File: config.mk
export PLATFORM = asap7
export DESIGN_NAME = epoch_alarm
export DESIGN_NICKNAME = d
export VERILOG_FILES = /design/src/rtl/epoch_alarm_pkg.sv /design/src/rtl/epoch_alarm_cmp.sv /design/src/rtl/epoch_alarm.sv
export SDC_FILE = /design/constraint.sdc
export NUM_CORES = 1
export LEC_CHECK = 0
export ABC_AREA = 0
export BUFFER_PORTS_ARGS = -buffer_cell BUFx2_ASAP7_75t_R
export CORE_AREA = 1 1 19.7 19.9
export CORNER = TC
export DETAILED_ROUTE_END_ITERATION = 7
export DIE_AREA = 0 0 20.7 20.9
export GPL_ROUTABILITY_DRIVEN = 0
export GPL_TIMING_DRIVEN = 0
export PLACE_DENSITY = 0.71
export SLEW_MARGIN = 20
export SYNTH_ARGS = -nofsm -noshare
export SYNTH_HDL_FRONTEND = slang
export SYNTH_SLANG_ARGS = --single-unit
File: constraint.sdc
# times in ps, capacitances in fF
create_clock -name clk -period 613 [get_ports clk]
set_clock_uncertainty 10 [all_clocks]
set_input_delay 61.3 -clock clk [delete_from_list [all_inputs] [get_ports clk]]
set_output_delay 61.3 -clock clk [all_outputs]
set_load 2 [all_outputs]
File: src/rtl/epoch_alarm_pkg.sv
// Shared definitions for the epoch alarm: state encodings and SPI opcodes
// used by the SPI FSM to load and read back the alarm.
package epoch_alarm_pkg;

  localparam int TIME_WIDTH_DEF   = 64;
  localparam int PERIOD_WIDTH_DEF = 32;

  // Encoding is visible on o_state and in SPI readback, so it is fixed.
  typedef enum logic [1:0] {
    ALARM_IDLE  = 2'b00,
    ALARM_ARMED = 2'b01,
    ALARM_FIRED = 2'b10
  } alarm_state_e;

  // SPI opcodes, kept alongside the timer's write/read commands.
  localparam logic [7:0] SPI_WRCMD       = 8'h80;
  localparam logic [7:0] SPI_RDCMD       = 8'h00;
  localparam logic [7:0] SPI_ALARM_WRCMD = 8'h81;
  localparam logic [7:0] SPI_ALARM_RDCMD = 8'h01;

endpackage

File: src/rtl/epoch_alarm_cmp.sv
// Registered unsigned "time >= target" comparator with a one-cycle
// suppress. Kept separate so the compare can be split into two pipelined
// halves later without touching the alarm FSM.
module epoch_cmp #(
  parameter int TIME_WIDTH = 64
) (
  input  logic                  clk,
  input  logic                  rst,
  input  logic [TIME_WIDTH-1:0] i_time,
  input  logic [TIME_WIDTH-1:0] i_target,
  input  logic                  i_suppress,
  output logic                  o_match
);

  logic r_ge;
  logic r_valid;

  // Register the compare and whether it was taken against a stable target.
  // NOTE: sequential state is assigned with <= so every flop samples the
  // pre-edge values; blocking here would chain flops into combinational paths.
  always_ff @(posedge clk or posedge rst) begin
    if (rst) begin
      r_ge    <= 1'b0;
      r_valid <= 1'b0;
    end else begin
      r_ge    <= (i_time >= i_target);
      // A target written on this edge makes the compare just taken stale.
      r_valid <= ~i_suppress;
    end
  end

  assign o_match = r_ge & r_valid;

endmodule

File: src/rtl/epoch_alarm.sv
// Epoch alarm: compares the live epoch with a programmed target and raises
// a level interrupt held until acknowledged. One-shot when period is zero,
// otherwise the target advances by period on every fire.
module epoch_alarm
  import epoch_alarm_pkg::*;
#(
  parameter int TIME_WIDTH   = TIME_WIDTH_DEF,
  parameter int PERIOD_WIDTH = PERIOD_WIDTH_DEF
) (
  input  logic                    clk,
  input  logic                    rst,
  input  logic [TIME_WIDTH-1:0]   i_time,
  input  logic                    load_enable,
  input  logic [TIME_WIDTH-1:0]   i_alarm,
  input  logic [PERIOD_WIDTH-1:0] i_period,
  input  logic                    arm,
  input  logic                    disarm,
  input  logic                    ack,
  output logic                    irq,
  output logic                    missed,
  output logic [TIME_WIDTH-1:0]   o_alarm,
  output logic [1:0]              o_state
);

  alarm_state_e            r_state,  w_state_nxt;
  logic [TIME_WIDTH-1:0]   r_target, w_target_nxt;
  logic [PERIOD_WIDTH-1:0] r_period, w_period_nxt;
  logic                    r_irq,    w_irq_nxt;
  logic                    r_missed, w_missed_nxt;

  logic [TIME_WIDTH:0]     w_sum;
  logic                    w_match;
  logic                    w_period_nz;
  logic                    w_tgt_wr;

  // Single add; the extra MSB is the carry that detects wrap of the epoch.
  assign w_sum       = {1'b0, r_target}
                     + {{(TIME_WIDTH + 1 - PERIOD_WIDTH){1'b0}}, r_period};
  assign w_period_nz = (r_period != '0);

  epoch_cmp #(
    .TIME_WIDTH (TIME_WIDTH)
  ) u_cmp (
    .clk        (clk),
    .rst        (rst),
    .i_time     (i_time),
    .i_target   (r_target),
    .i_suppress (w_tgt_wr),
    .o_match    (w_match)
  );

  // State and datapath registers.
  always_ff @(posedge clk or posedge rst) begin
    if (rst) begin
      r_state  <= ALARM_IDLE;
      r_target <= '0;
      r_period <= '0;
      r_irq    <= 1'b0;
      r_missed <= 1'b0;
    end else begin
      r_state  <= w_state_nxt;
      r_target <= w_target_nxt;
      r_period <= w_period_nxt;
      r_irq    <= w_irq_nxt;
      r_missed <= w_missed_nxt;
    end
  end

  // Next-state logic; priority disarm > load > match > ack > arm.
  always_comb begin
    // NOTE: every output of this block gets a default first so no path
    // leaves one unassigned, which would otherwise infer a latch.
    w_state_nxt  = r_state;
    w_target_nxt = r_target;
    w_period_nxt = r_period;
    w_irq_nxt    = r_irq;
    w_missed_nxt = r_missed;
    w_tgt_wr     = 1'b0;

    if (disarm) begin
      w_state_nxt = ALARM_IDLE;
      w_irq_nxt   = 1'b0;
    end else if (load_enable) begin
      w_state_nxt  = ALARM_IDLE;
      w_target_nxt = i_alarm;
      w_period_nxt = i_period;
      w_irq_nxt    = 1'b0;
      w_missed_nxt = 1'b0;
      w_tgt_wr     = 1'b1;
    end else begin
      case (r_state)
        ALARM_IDLE: begin
          if (arm) w_state_nxt = ALARM_ARMED;
        end
        ALARM_ARMED: begin
          if (w_match) begin
            w_state_nxt = ALARM_FIRED;
            w_irq_nxt   = 1'b1;
            if (w_period_nz) begin
              w_target_nxt = w_sum[TIME_WIDTH-1:0];
              w_tgt_wr     = 1'b1;
              // Carry out: the advanced target is behind the epoch forever,
              // so drop to one-shot rather than refire every cycle.
              if (w_sum[TIME_WIDTH]) w_period_nxt = '0;
            end
          end
        end
        ALARM_FIRED: begin
          if (w_match && w_period_nz) begin
            w_missed_nxt = 1'b1;
            w_target_nxt = w_sum[TIME_WIDTH-1:0];
            w_tgt_wr     = 1'b1;
            if (w_sum[TIME_WIDTH]) w_period_nxt = '0;
          end else if (ack) begin
            w_state_nxt = w_period_nz ? ALARM_ARMED : ALARM_IDLE;
            w_irq_nxt   = 1'b0;
          end
        end
        default: begin
          w_state_nxt = ALARM_IDLE;
          w_irq_nxt   = 1'b0;
        end
      endcase
    end
  end

  assign irq     = r_irq;
  assign missed  = r_missed;
  assign o_alarm = r_target;
  assign o_state = r_state;

endmodule

==> results.sh, run 1 <==
export IMPL_status="complete, no violations"
export IMPL_syn_area_um2=154
export IMPL_clockPowerShare_pct=7.5
export IMPL_power_density_nw_per_um2=8340
export IMPL_wl_m4_um=513
export IMPL_power_internal_mw=0.845
export IMPL_timing_rr_start="o_alarm[1]"
export IMPL_die_height_um=20.9
export IMPL_drt_total_wl_um=4780
export IMPL_max_vdd_ir_drop_uv=2160
export IMPL_final_hold_violation_count=0
export IMPL_hold_class="input port to flop"
export IMPL_power_switching_mw=0.703
export IMPL_core_um2=347
export IMPL_synth_distinct_cells=44
export IMPL_vias=14165
export IMPL_overflow=0
export IMPL_layout_cells_non_filler=1759
export IMPL_slew_violations=0
export IMPL_die_width_um=20.7
export IMPL_timing_fmax_mhz=1840
export IMPL_rsz0062_at_grt="no"
export IMPL_wire_per_inst_um=2.72
export IMPL_die_area_um2=433
export IMPL_nets=1783
export IMPL_crit_path_end="r_period[27]"
export IMPL_p_leak_nw=132
export IMPL_first_pass_iters=5
export IMPL_n_fill_cell=2003
export IMPL_layout_drive_gt1_share_pct=46.3
export IMPL_hold_ws_ps=4.08
export IMPL_setup_tns_ps=0
export IMPL_rows=69
export IMPL_syn_inst=1223
export IMPL_clock_path_buffers=2
export IMPL_p_seq_share_pct=20.7
export IMPL_startpoint="o_alarm[1]"
export IMPL_clk_latency_ps=73
export IMPL_cp_arrival_ps=599
export IMPL_ys_ff_latch=102
export IMPL_critPathMaxFanout=10
export IMPL_ys_seq_area_share_pct=25.1
export IMPL_start_kind="flop"
export IMPL_layout_common_cells="370 x BUFx2, 127 x INVx1, 102 x DFFASRHQNx1, 102 x TIEHIx1, 75 x AO21x1"
export IMPL_track_usage_pct=13.0
export IMPL_ant_nets=0
export IMPL_wl_m3_um=2430
export IMPL_cts_tree="done"
export IMPL_slew_headroom_pct=73.4
export IMPL_dp_hpwl_um=3800
export IMPL_grt_pass1_wl_um=7000
export IMPL_portBuffers=231
export IMPL_async_reset_ff_share_pct=100
export IMPL_dp_cells=1695
export IMPL_swShare_pct=45.4
export IMPL_clock_sinks=102
export IMPL_r2r_cells=12
export IMPL_m2_length_um=1650
export IMPL_clk_transition_reported_paths_ps=30
export IMPL_antenna_cells=0
export IMPL_final_min_clock_period_ps=542
export IMPL_initial_core_util_pct=44.4
export IMPL_worstPathRequired_ps=670
export IMPL_yosysWarningCount=1
export IMPL_cts_root_buf="BUFx4"
export IMPL_grt_max_degree=46
export IMPL_pin_count=234
export IMPL_synth_ff_type="DFFASRHQNx1"
export IMPL_worst_setup_path_type="flop to flop"
export IMPL_vias_per_cell=8.05
export IMPL_maxCapViolCount=0
export IMPL_grt_pass1_vias=12794
export IMPL_avgSynthCellArea_um2=0.126
export IMPL_layout_commonest_cell="BUFx2"
export IMPL_finalCritPeriodShare_pct=88.4
export IMPL_setup_viol=0
export IMPL_area_growth_pct=20.4
export IMPL_cts_buffers=9
export IMPL_drt_iter0_markers=366
export IMPL_post_route_drc_count=0
export IMPL_htreeDepth=3
export IMPL_r2r_end="r_period[27]"
export IMPL_combPwrFrac_pct=71.8
export IMPL_fin_total_pwr_mw=1.55
export IMPL_worst_slew_pin_slew_ps=85.0
export IMPL_r2r_setup_slack_ps=71
export IMPL_endpoint_kind="flop"
-- flip-flops by register name (all words and copies together) (netlist names) --
register,flops
o_alarm,64
r_period,32
o_state,2
irq,1
missed,1
u_cmp.r_ge,1
u_cmp.r_valid,1
-- cells in the mapped netlist, types with 3 or more instances --
master       instances  area share [%]
AND4x1              23             1.5
MAJx2               35             3.0
AOI21x1             15             1.1
OAI22x1             22             2.1
DFFASRHQNx1        102              25
OA31x2               4            0.57
NOR3x1               5            0.52
AO22x1              43             3.7
XNOR2x1              5            0.57
NOR2x1              28             1.6
NAND2x1             38             2.2
AOI211x1             7            0.79
OR4x1               27             1.8
AO21x1              75             4.3
INVx1              128             3.6
XOR2x2              55             5.7
OR3x1               48             2.7
BUFx6f               4            0.38
OAI21x1             46             3.5
OR5x1               10            0.76
OA21x2              57             3.8
AND3x1              43             2.4
AND5x1              11            0.83
AO32x1              44             3.3
BUFx2               90             4.3
AOI221x1             3            0.40
OA211x2             31             2.3
OR2x2               40             2.3
OA22x2              15             1.4
AO221x1             20             1.9
XNOR2x2             37             3.8
AND2x2              71             4.0
AOI22x1             24             2.3
BUFx3                4            0.23
-- routing by layer --
layer | up-vias | share of wire (%) | global-route usage (%)
M1 | 5113 | - | -
M2 | 7753 | 34 | 28.5
M3 | 1109 | 51 | 28.3
M4 | 182 | 11 | 2.72
M5 | 4 | 3.9 | 3.58
M6 | 4 | 0 | 0
M7 | - | 0.021 | 0
-- cells by family (layout without fill, tap and decap cells) --
group,after synthesis,count (layout),share of synthesized area [%]
simple gates,348,348,21.1
buf+inv,230,527,8.77
xor+xnor,97,97,10.1
other cells,1,102,0.0284
compound gates,409,409,31.8
flops,102,102,25.1
fa+ha+maj,36,36,3.11
-- stage by stage --
stage / area, um2 / setup slack [ps] / util, %
floorplan: 159 / 141 / -
global placement: 179 / 81.7 / 51.7
detailed placement: 180 / 82.0 / 52.0
CTS: 185 / 78.0 / 53.2
global route: 186 / 60.4 / 53.5
finish: 186 / 70.8 / 53.5
-- power groups by stage --
stage	Sequential (mW)	Combinational [mW]	Clock, mW
detailed placement	0.325	1.10	0
global placement	0.326	1.09	0
floorplan	0.315	0.914	0
global route	0.324	1.15	0.121
finish	0.320	1.11	0.116
CTS	0.319	1.11	0.115
-- what timing repair did --
action,CTS,global route
resized for setup,0,0
endpoints found under the hold margin,53,18
hold buffers,37,11
setup buffers,0,0
endpoints found under the setup margin,0,0
-- worst min path at each step --
stage	slack, ps	from	to	cells past startpoint
6_report	4	i_period[1]	r_period[1]	2
2_1_floorplan	45	irq	irq	1
4_1_cts	0.2	i_period[30]	r_period[30]	2
3_3_place_gp	49	irq	irq	1
5_1_grt	-0.7	i_period[0]	r_period[0]	2
3_5_place_dp	49	irq	irq	1
-- critical path: stages, from the launching register on --
cell	delay, ps
DFFASRHQNx1	84
INVx1	33
FAx1	33
MAJx2	37
MAJx2	34
OA211x2	41
OA211x2	42
OR3x1	41
NAND2x2	28
AND5x2	47
OAI21x1	32
BUFx6f	35
AO32x1	31
-- area by class of cell --
class	count	area, um2	share of cell area (%)
plain buffers	102	7.93	4.27
clock buffers	12	1.34	0.723
clock inverters	4	0.365	0.196
inverters	128	5.64	3.04
multi-input cells	890	102	54.9
flip-flops and latches	102	38.7	20.8
well taps	138	4.02	2.17
tie cells	102	4.46	2.40
repair buffers	281	21.2	11.4
No activity file was read; power rests on OpenSTA's default activity.
==> inputs of run 2 (changes only) <==
Settings changed: CORE_AREA 1 1 19.7 19.9 to 1 1 20.3 20.5, DIE_AREA 0 0 20.7 20.9 to 0 0 21.3 21.5, PLACE_DENSITY 0.71 to 0.67.
==> results.sh, run 2 (same netlist as run 1, synthesis figures left out) <==
export IMPL_layout_drive_gt1_share_pct=46.1
export IMPL_worstPathRequired_ps=668
export IMPL_layout_cells_non_filler=1758
export IMPL_vias_per_cell=7.99
export IMPL_max_vdd_ir_drop_uv=2090
export IMPL_power_density_nw_per_um2=8340
export IMPL_dp_cells=1699
export IMPL_hold_ws_ps=2.43
export IMPL_clk_transition_reported_paths_ps=32
export IMPL_initial_core_util_pct=41.8
export IMPL_r2r_cells=12
export IMPL_timing_fmax_mhz=1810
export IMPL_antenna_cells=0
export IMPL_grt_pass1_vias=12548
export IMPL_grt_pass1_wl_um=7140
export IMPL_holdPathStages=2
export IMPL_pin_count=234
export IMPL_rsz0062_at_grt="no"
export IMPL_finalCritPeriodShare_pct=90.1
export IMPL_status="complete, no violations"
export IMPL_die_height_um=21.5
export IMPL_core_um2=369
export IMPL_p_leak_nw=132
export IMPL_n_fill_cell=2087
export IMPL_worst_slew_pin_slew_ps=99.2
export IMPL_cp_arrival_ps=608
export IMPL_maxCapViolCount=0
export IMPL_r2r_setup_slack_ps=61
export IMPL_track_usage_pct=12.6
export IMPL_dp_hpwl_um=3920
export IMPL_htreeDepth=3
export IMPL_setup_viol=0
export IMPL_cts_root_buf="BUFx4"
export IMPL_drt_iter0_markers=327
export IMPL_clock_sinks=102
export IMPL_fin_total_pwr_mw=1.54
export IMPL_post_cts_resized=0
export IMPL_die_area_um2=458
export IMPL_final_min_clock_period_ps=552
export IMPL_cts_tree="done"
export IMPL_endpoint_kind="flop"
export IMPL_drt_total_wl_um=4880
export IMPL_slew_headroom_pct=69.0
export IMPL_r2r_end="r_period[27]"
export IMPL_first_pass_iters=4
export IMPL_wire_per_inst_um=2.78
export IMPL_nets=1779
export IMPL_die_width_um=21.3
export IMPL_largest_register_ffs=64
export IMPL_layout_commonest_cell="BUFx2"
export IMPL_rows=71
export IMPL_setup_tns_ps=0
export IMPL_min_delay_worst_endpoint="r_period[28]"
export IMPL_area_growth_pct=20.1
export IMPL_min_from="i_period[28]"
export IMPL_clk_latency_ps=71
export IMPL_post_route_drc_count=0
export IMPL_overflow=0
export IMPL_final_hold_violation_count=0
export IMPL_vias=14041
export IMPL_worst_setup_path_type="flop to flop"
export IMPL_hold_class="input port to flop"
export IMPL_cts_buffers=9
export IMPL_start_kind="flop"
export IMPL_timing_rr_start="o_alarm[1]"
export IMPL_clock_path_buffers=2
export IMPL_portBuffers=231
export IMPL_grt_max_degree=46
export IMPL_slew_violations=0
export IMPL_critPathMaxFanout=10
export IMPL_layout_common_cells="366 x BUFx2, 127 x INVx1, 102 x DFFASRHQNx1, 102 x TIEHIx1, 75 x AO21x1"
export IMPL_ant_nets=0
==> run 2: cell count changes in the layout (fill, tap and decap cells not counted), sizes merged <==
cell and change:
BUF -5
==> run 2: per-layer routing <==
layer / vias to the layer above / GRT usage [%] / wire (um)
M7: - / 0 / 0
M6: 0 / 0 / 0
M5: 0 / 3.04 / 177
M4: 175 / 3.24 / 551
M3: 1090 / 26.4 / 2410
M2: 7672 / 28.4 / 1740
M1: 5104 / - / -
==> run 2: cell type report <==
type	count	area (um2)	share of cell area, %
Timing Repair Buffer	277	20.8	11.2
Sequential cell	102	38.7	20.9
Multi-Input combinational cell	890	102	55.1
Clock inverter	4	0.394	0.213
Clock buffer	11	1.17	0.630
Tie cell	102	4.46	2.41
Buffer	102	7.93	4.28
Tap cell	142	4.14	2.24
Inverter	128	5.64	3.05
==> run 2: critical path, stage by stage, from the launching register on <==
cell and delay, ps:
DFFASRHQNx1 83, INVx1 33, FAx1 35, MAJx2 37, MAJx2 33, OA211x2 41
OA211x2 43, OR3x1 42, NAND2x2 30, AND5x2 47, OAI21x1 37, BUFx6f 38
AO32x1 31
==> run 2: power breakdown <==
| group | leakage, nW | switching (mW) | internal (mW) | total [mW] |
|---|---|---|---|---|
| logic | 112 | 0.572 | 0.541 | 1.11 |
| clock network | 1.87 | 0.0739 | 0.0378 | 0.112 |
| registers | 17.5 | 0.0589 | 0.261 | 0.320 |
| total | 132 | 0.705 | 0.840 | 1.54 |
==> run 2: what timing repair did <==
action | 4_1_cts | 5_1_grt
hold endpoints to repair | 58 | 5
endpoints found under the setup margin | 0 | 0
hold buffers | 39 | 5
setup buffers | 0 | 0
==> run 2: how the worst max path moves through the flow <==
stage / from / end / slack [ps] / cells after the start
after detailed placement: o_alarm[1] / r_period[6] / 76 / 12
after CTS: o_alarm[1] / r_period[27] / 72 / 12
final: o_alarm[1] / r_period[27] / 61 / 12
after global routing: o_alarm[1] / r_period[28] / 54 / 12
after global placement: o_alarm[1] / r_period[22] / 76 / 12
after floorplan: o_alarm[1] / r_period[17] / 141 / 12
==> run 2: per-stage QoR <==
stage / area (um2) / setup slack, ps / utilization, %
after global placement: 180 / 76.3 / 48.7
after detailed placement: 180 / 76.3 / 49.0
after floorplan: 159 / 141 / -
final: 185 / 60.7 / 50.2
after CTS: 185 / 72.3 / 50.2
after global routing: 185 / 53.7 / 50.2
==> inputs of run 3 (changes only) <==
Settings changed: CAP_MARGIN set to 20, CELL_PAD_IN_SITES_DETAIL_PLACEMENT set to 1, CELL_PAD_IN_SITES_GLOBAL_PLACEMENT set to 1, PLACE_DENSITY 0.67 to 0.82.
==> results.sh, run 3 (same netlist as run 1, synthesis figures left out) <==
export IMPL_critPathMaxFanout=10
export IMPL_worst_slew_pin_slew_ps=92.1
export IMPL_slew_headroom_pct=71.2
export IMPL_drt_iter0_markers=301
export IMPL_timing_rr_start="o_alarm[1]"
export IMPL_max_vdd_ir_drop_uv=2150
export IMPL_ant_nets=0
export IMPL_portBuffers=231
export IMPL_finalCritPeriodShare_pct=89.7
export IMPL_antenna_cells=0
export IMPL_cts_tree="done"
export IMPL_initial_core_util_pct=41.8
export IMPL_track_usage_pct=13.1
export IMPL_core_um2=369
export IMPL_layout_common_cells="371 x BUFx2, 127 x INVx1, 102 x DFFASRHQNx1, 102 x TIEHIx1, 75 x AO21x1"
export IMPL_layout_drive_gt1_share_pct=46.3
export IMPL_grt_pass1_vias=13230
export IMPL_final_min_clock_period_ps=550
export IMPL_r2r_setup_slack_ps=63
export IMPL_wire_per_inst_um=2.90
export IMPL_clk_transition_reported_paths_ps=32
export IMPL_setup_viol=0
export IMPL_r2r_cells=12
export IMPL_start_kind="flop"
export IMPL_setup_tns_ps=0
export IMPL_rows=71
export IMPL_cpPeakStageDelay_ps=83
export IMPL_clk_latency_ps=72
export IMPL_cp_cell_sequence="INVx1, FAx1, MAJx2, MAJx2, OA211x2, OA211x2, OR3x1, NAND2x2, AND5x2, OAI21x1, BUFx6f, AO32x1"
export IMPL_vias=14144
export IMPL_worst_setup_path_type="flop to flop"
export IMPL_cts_root_buf="BUFx4"
export IMPL_worstPathRequired_ps=669
export IMPL_rsz0062_at_grt="no"
export IMPL_overflow=0
export IMPL_vias_per_cell=8.02
export IMPL_grt_max_degree=43
export IMPL_grt_pass1_wl_um=7440
export IMPL_status="complete, no violations"
export IMPL_maxCapViolCount=0
export IMPL_power_density_nw_per_um2=8400
export IMPL_cp_arrival_ps=606
export IMPL_die_width_um=21.3
export IMPL_final_hold_violation_count=0
export IMPL_largest_register_ffs=64
export IMPL_die_area_um2=458
export IMPL_layout_commonest_cell="BUFx2"
export IMPL_clock_sinks=102
export IMPL_crit_slowest_cell="DFFASRHQNx1"
export IMPL_post_route_drc_count=0
export IMPL_clock_path_buffers=2
export IMPL_endpoint_kind="flop"
export IMPL_pin_count=234
export IMPL_r2r_end="r_period[28]"
export IMPL_die_height_um=21.5
export IMPL_hold_class="input port to async pin"
export IMPL_fin_util_pct=50.4
export IMPL_first_pass_iters=4
export IMPL_timing_fmax_mhz=1820
export IMPL_dp_hpwl_um=4080
export IMPL_postCtsSetupRepairBufs=0
export IMPL_drt_total_wl_um=5110
export IMPL_nets=1784
export IMPL_p_leak_nw=132
export IMPL_slew_violations=0
export IMPL_cts_buffers=9
export IMPL_htreeDepth=3
export IMPL_area_growth_pct=20.5
-- run 3: what timing repair did --
item,CTS,global route
hold buffers,48,1
gates resized for setup,0,0
hold endpoints to repair,68,1
-- run 3: worst max path at each step --
stage	start	endpoint	slack [ps]	depth (start not counted)
3_5_place_dp	o_alarm[1]	r_period[28]	78	12
3_3_place_gp	o_alarm[1]	r_period[28]	81	12
2_1_floorplan	o_alarm[1]	r_period[17]	141	12
6_report	o_alarm[1]	r_period[28]	63	12
4_1_cts	o_alarm[1]	r_period[28]	72	12
5_1_grt	o_alarm[1]	r_period[28]	54	12
-- run 3: power by group --
| part | total (mW) | switching (mW) | internal, mW |
|---|---|---|---|
| Clock | 0.117 | 0.0693 | 0.0475 |
| Combinational | 1.12 | 0.581 | 0.542 |
| Sequential | 0.321 | 0.0599 | 0.261 |
-- run 3: layer usage --
layer	wire length, um	global-route usage (%)
M2	1860	29.6
M3	2570	28.3
M4	539	3.32
M5	141	2.37
M6	0	0
M7	0	0
-- run 3: critical path, delay by kind of cell, from the launching register on --
kind                     cells  cell delay (ps)
AO/OA/AOI/OAI                4              150
adder cells (fa/ha/maj)      3              103
buffers and inverters        2               68
flip-flops                   1               83
AND/OR/NAND/NOR              3              120
-- run 3: cell type report --
type | instances | area, um2
buffer | 102 | 7.93
clock inverter | 2 | 0.175
multi-input combinational | 890 | 102
inverter | 128 | 5.64
sequential | 102 | 38.7
clock buffer | 13 | 1.55
timing repair buffer | 282 | 21.3
fill | 2717 | 183
tie | 102 | 4.46
tap | 142 | 4.14
-- run 3: stage by stage --
| stage | cells | setup WS (ps) | power [mW] | hold WS, ps | cell area, um2 |
|---|---|---|---|---|---|
| final | 1763 | 63.3 | 1.56 | 5.00 | 186 |
| after global routing | 1763 | 54.4 | 1.61 | 0.362 | 186 |
| after CTS | 1762 | 71.8 | 1.56 | 1.77 | 186 |
| after detailed placement | 1699 | 77.9 | 1.44 | 47.5 | 181 |
| after global placement | 1697 | 81.0 | 1.42 | 47.5 | 180 |
| after floorplan | 1324 | 141 | 1.23 | 44.9 | 159 |
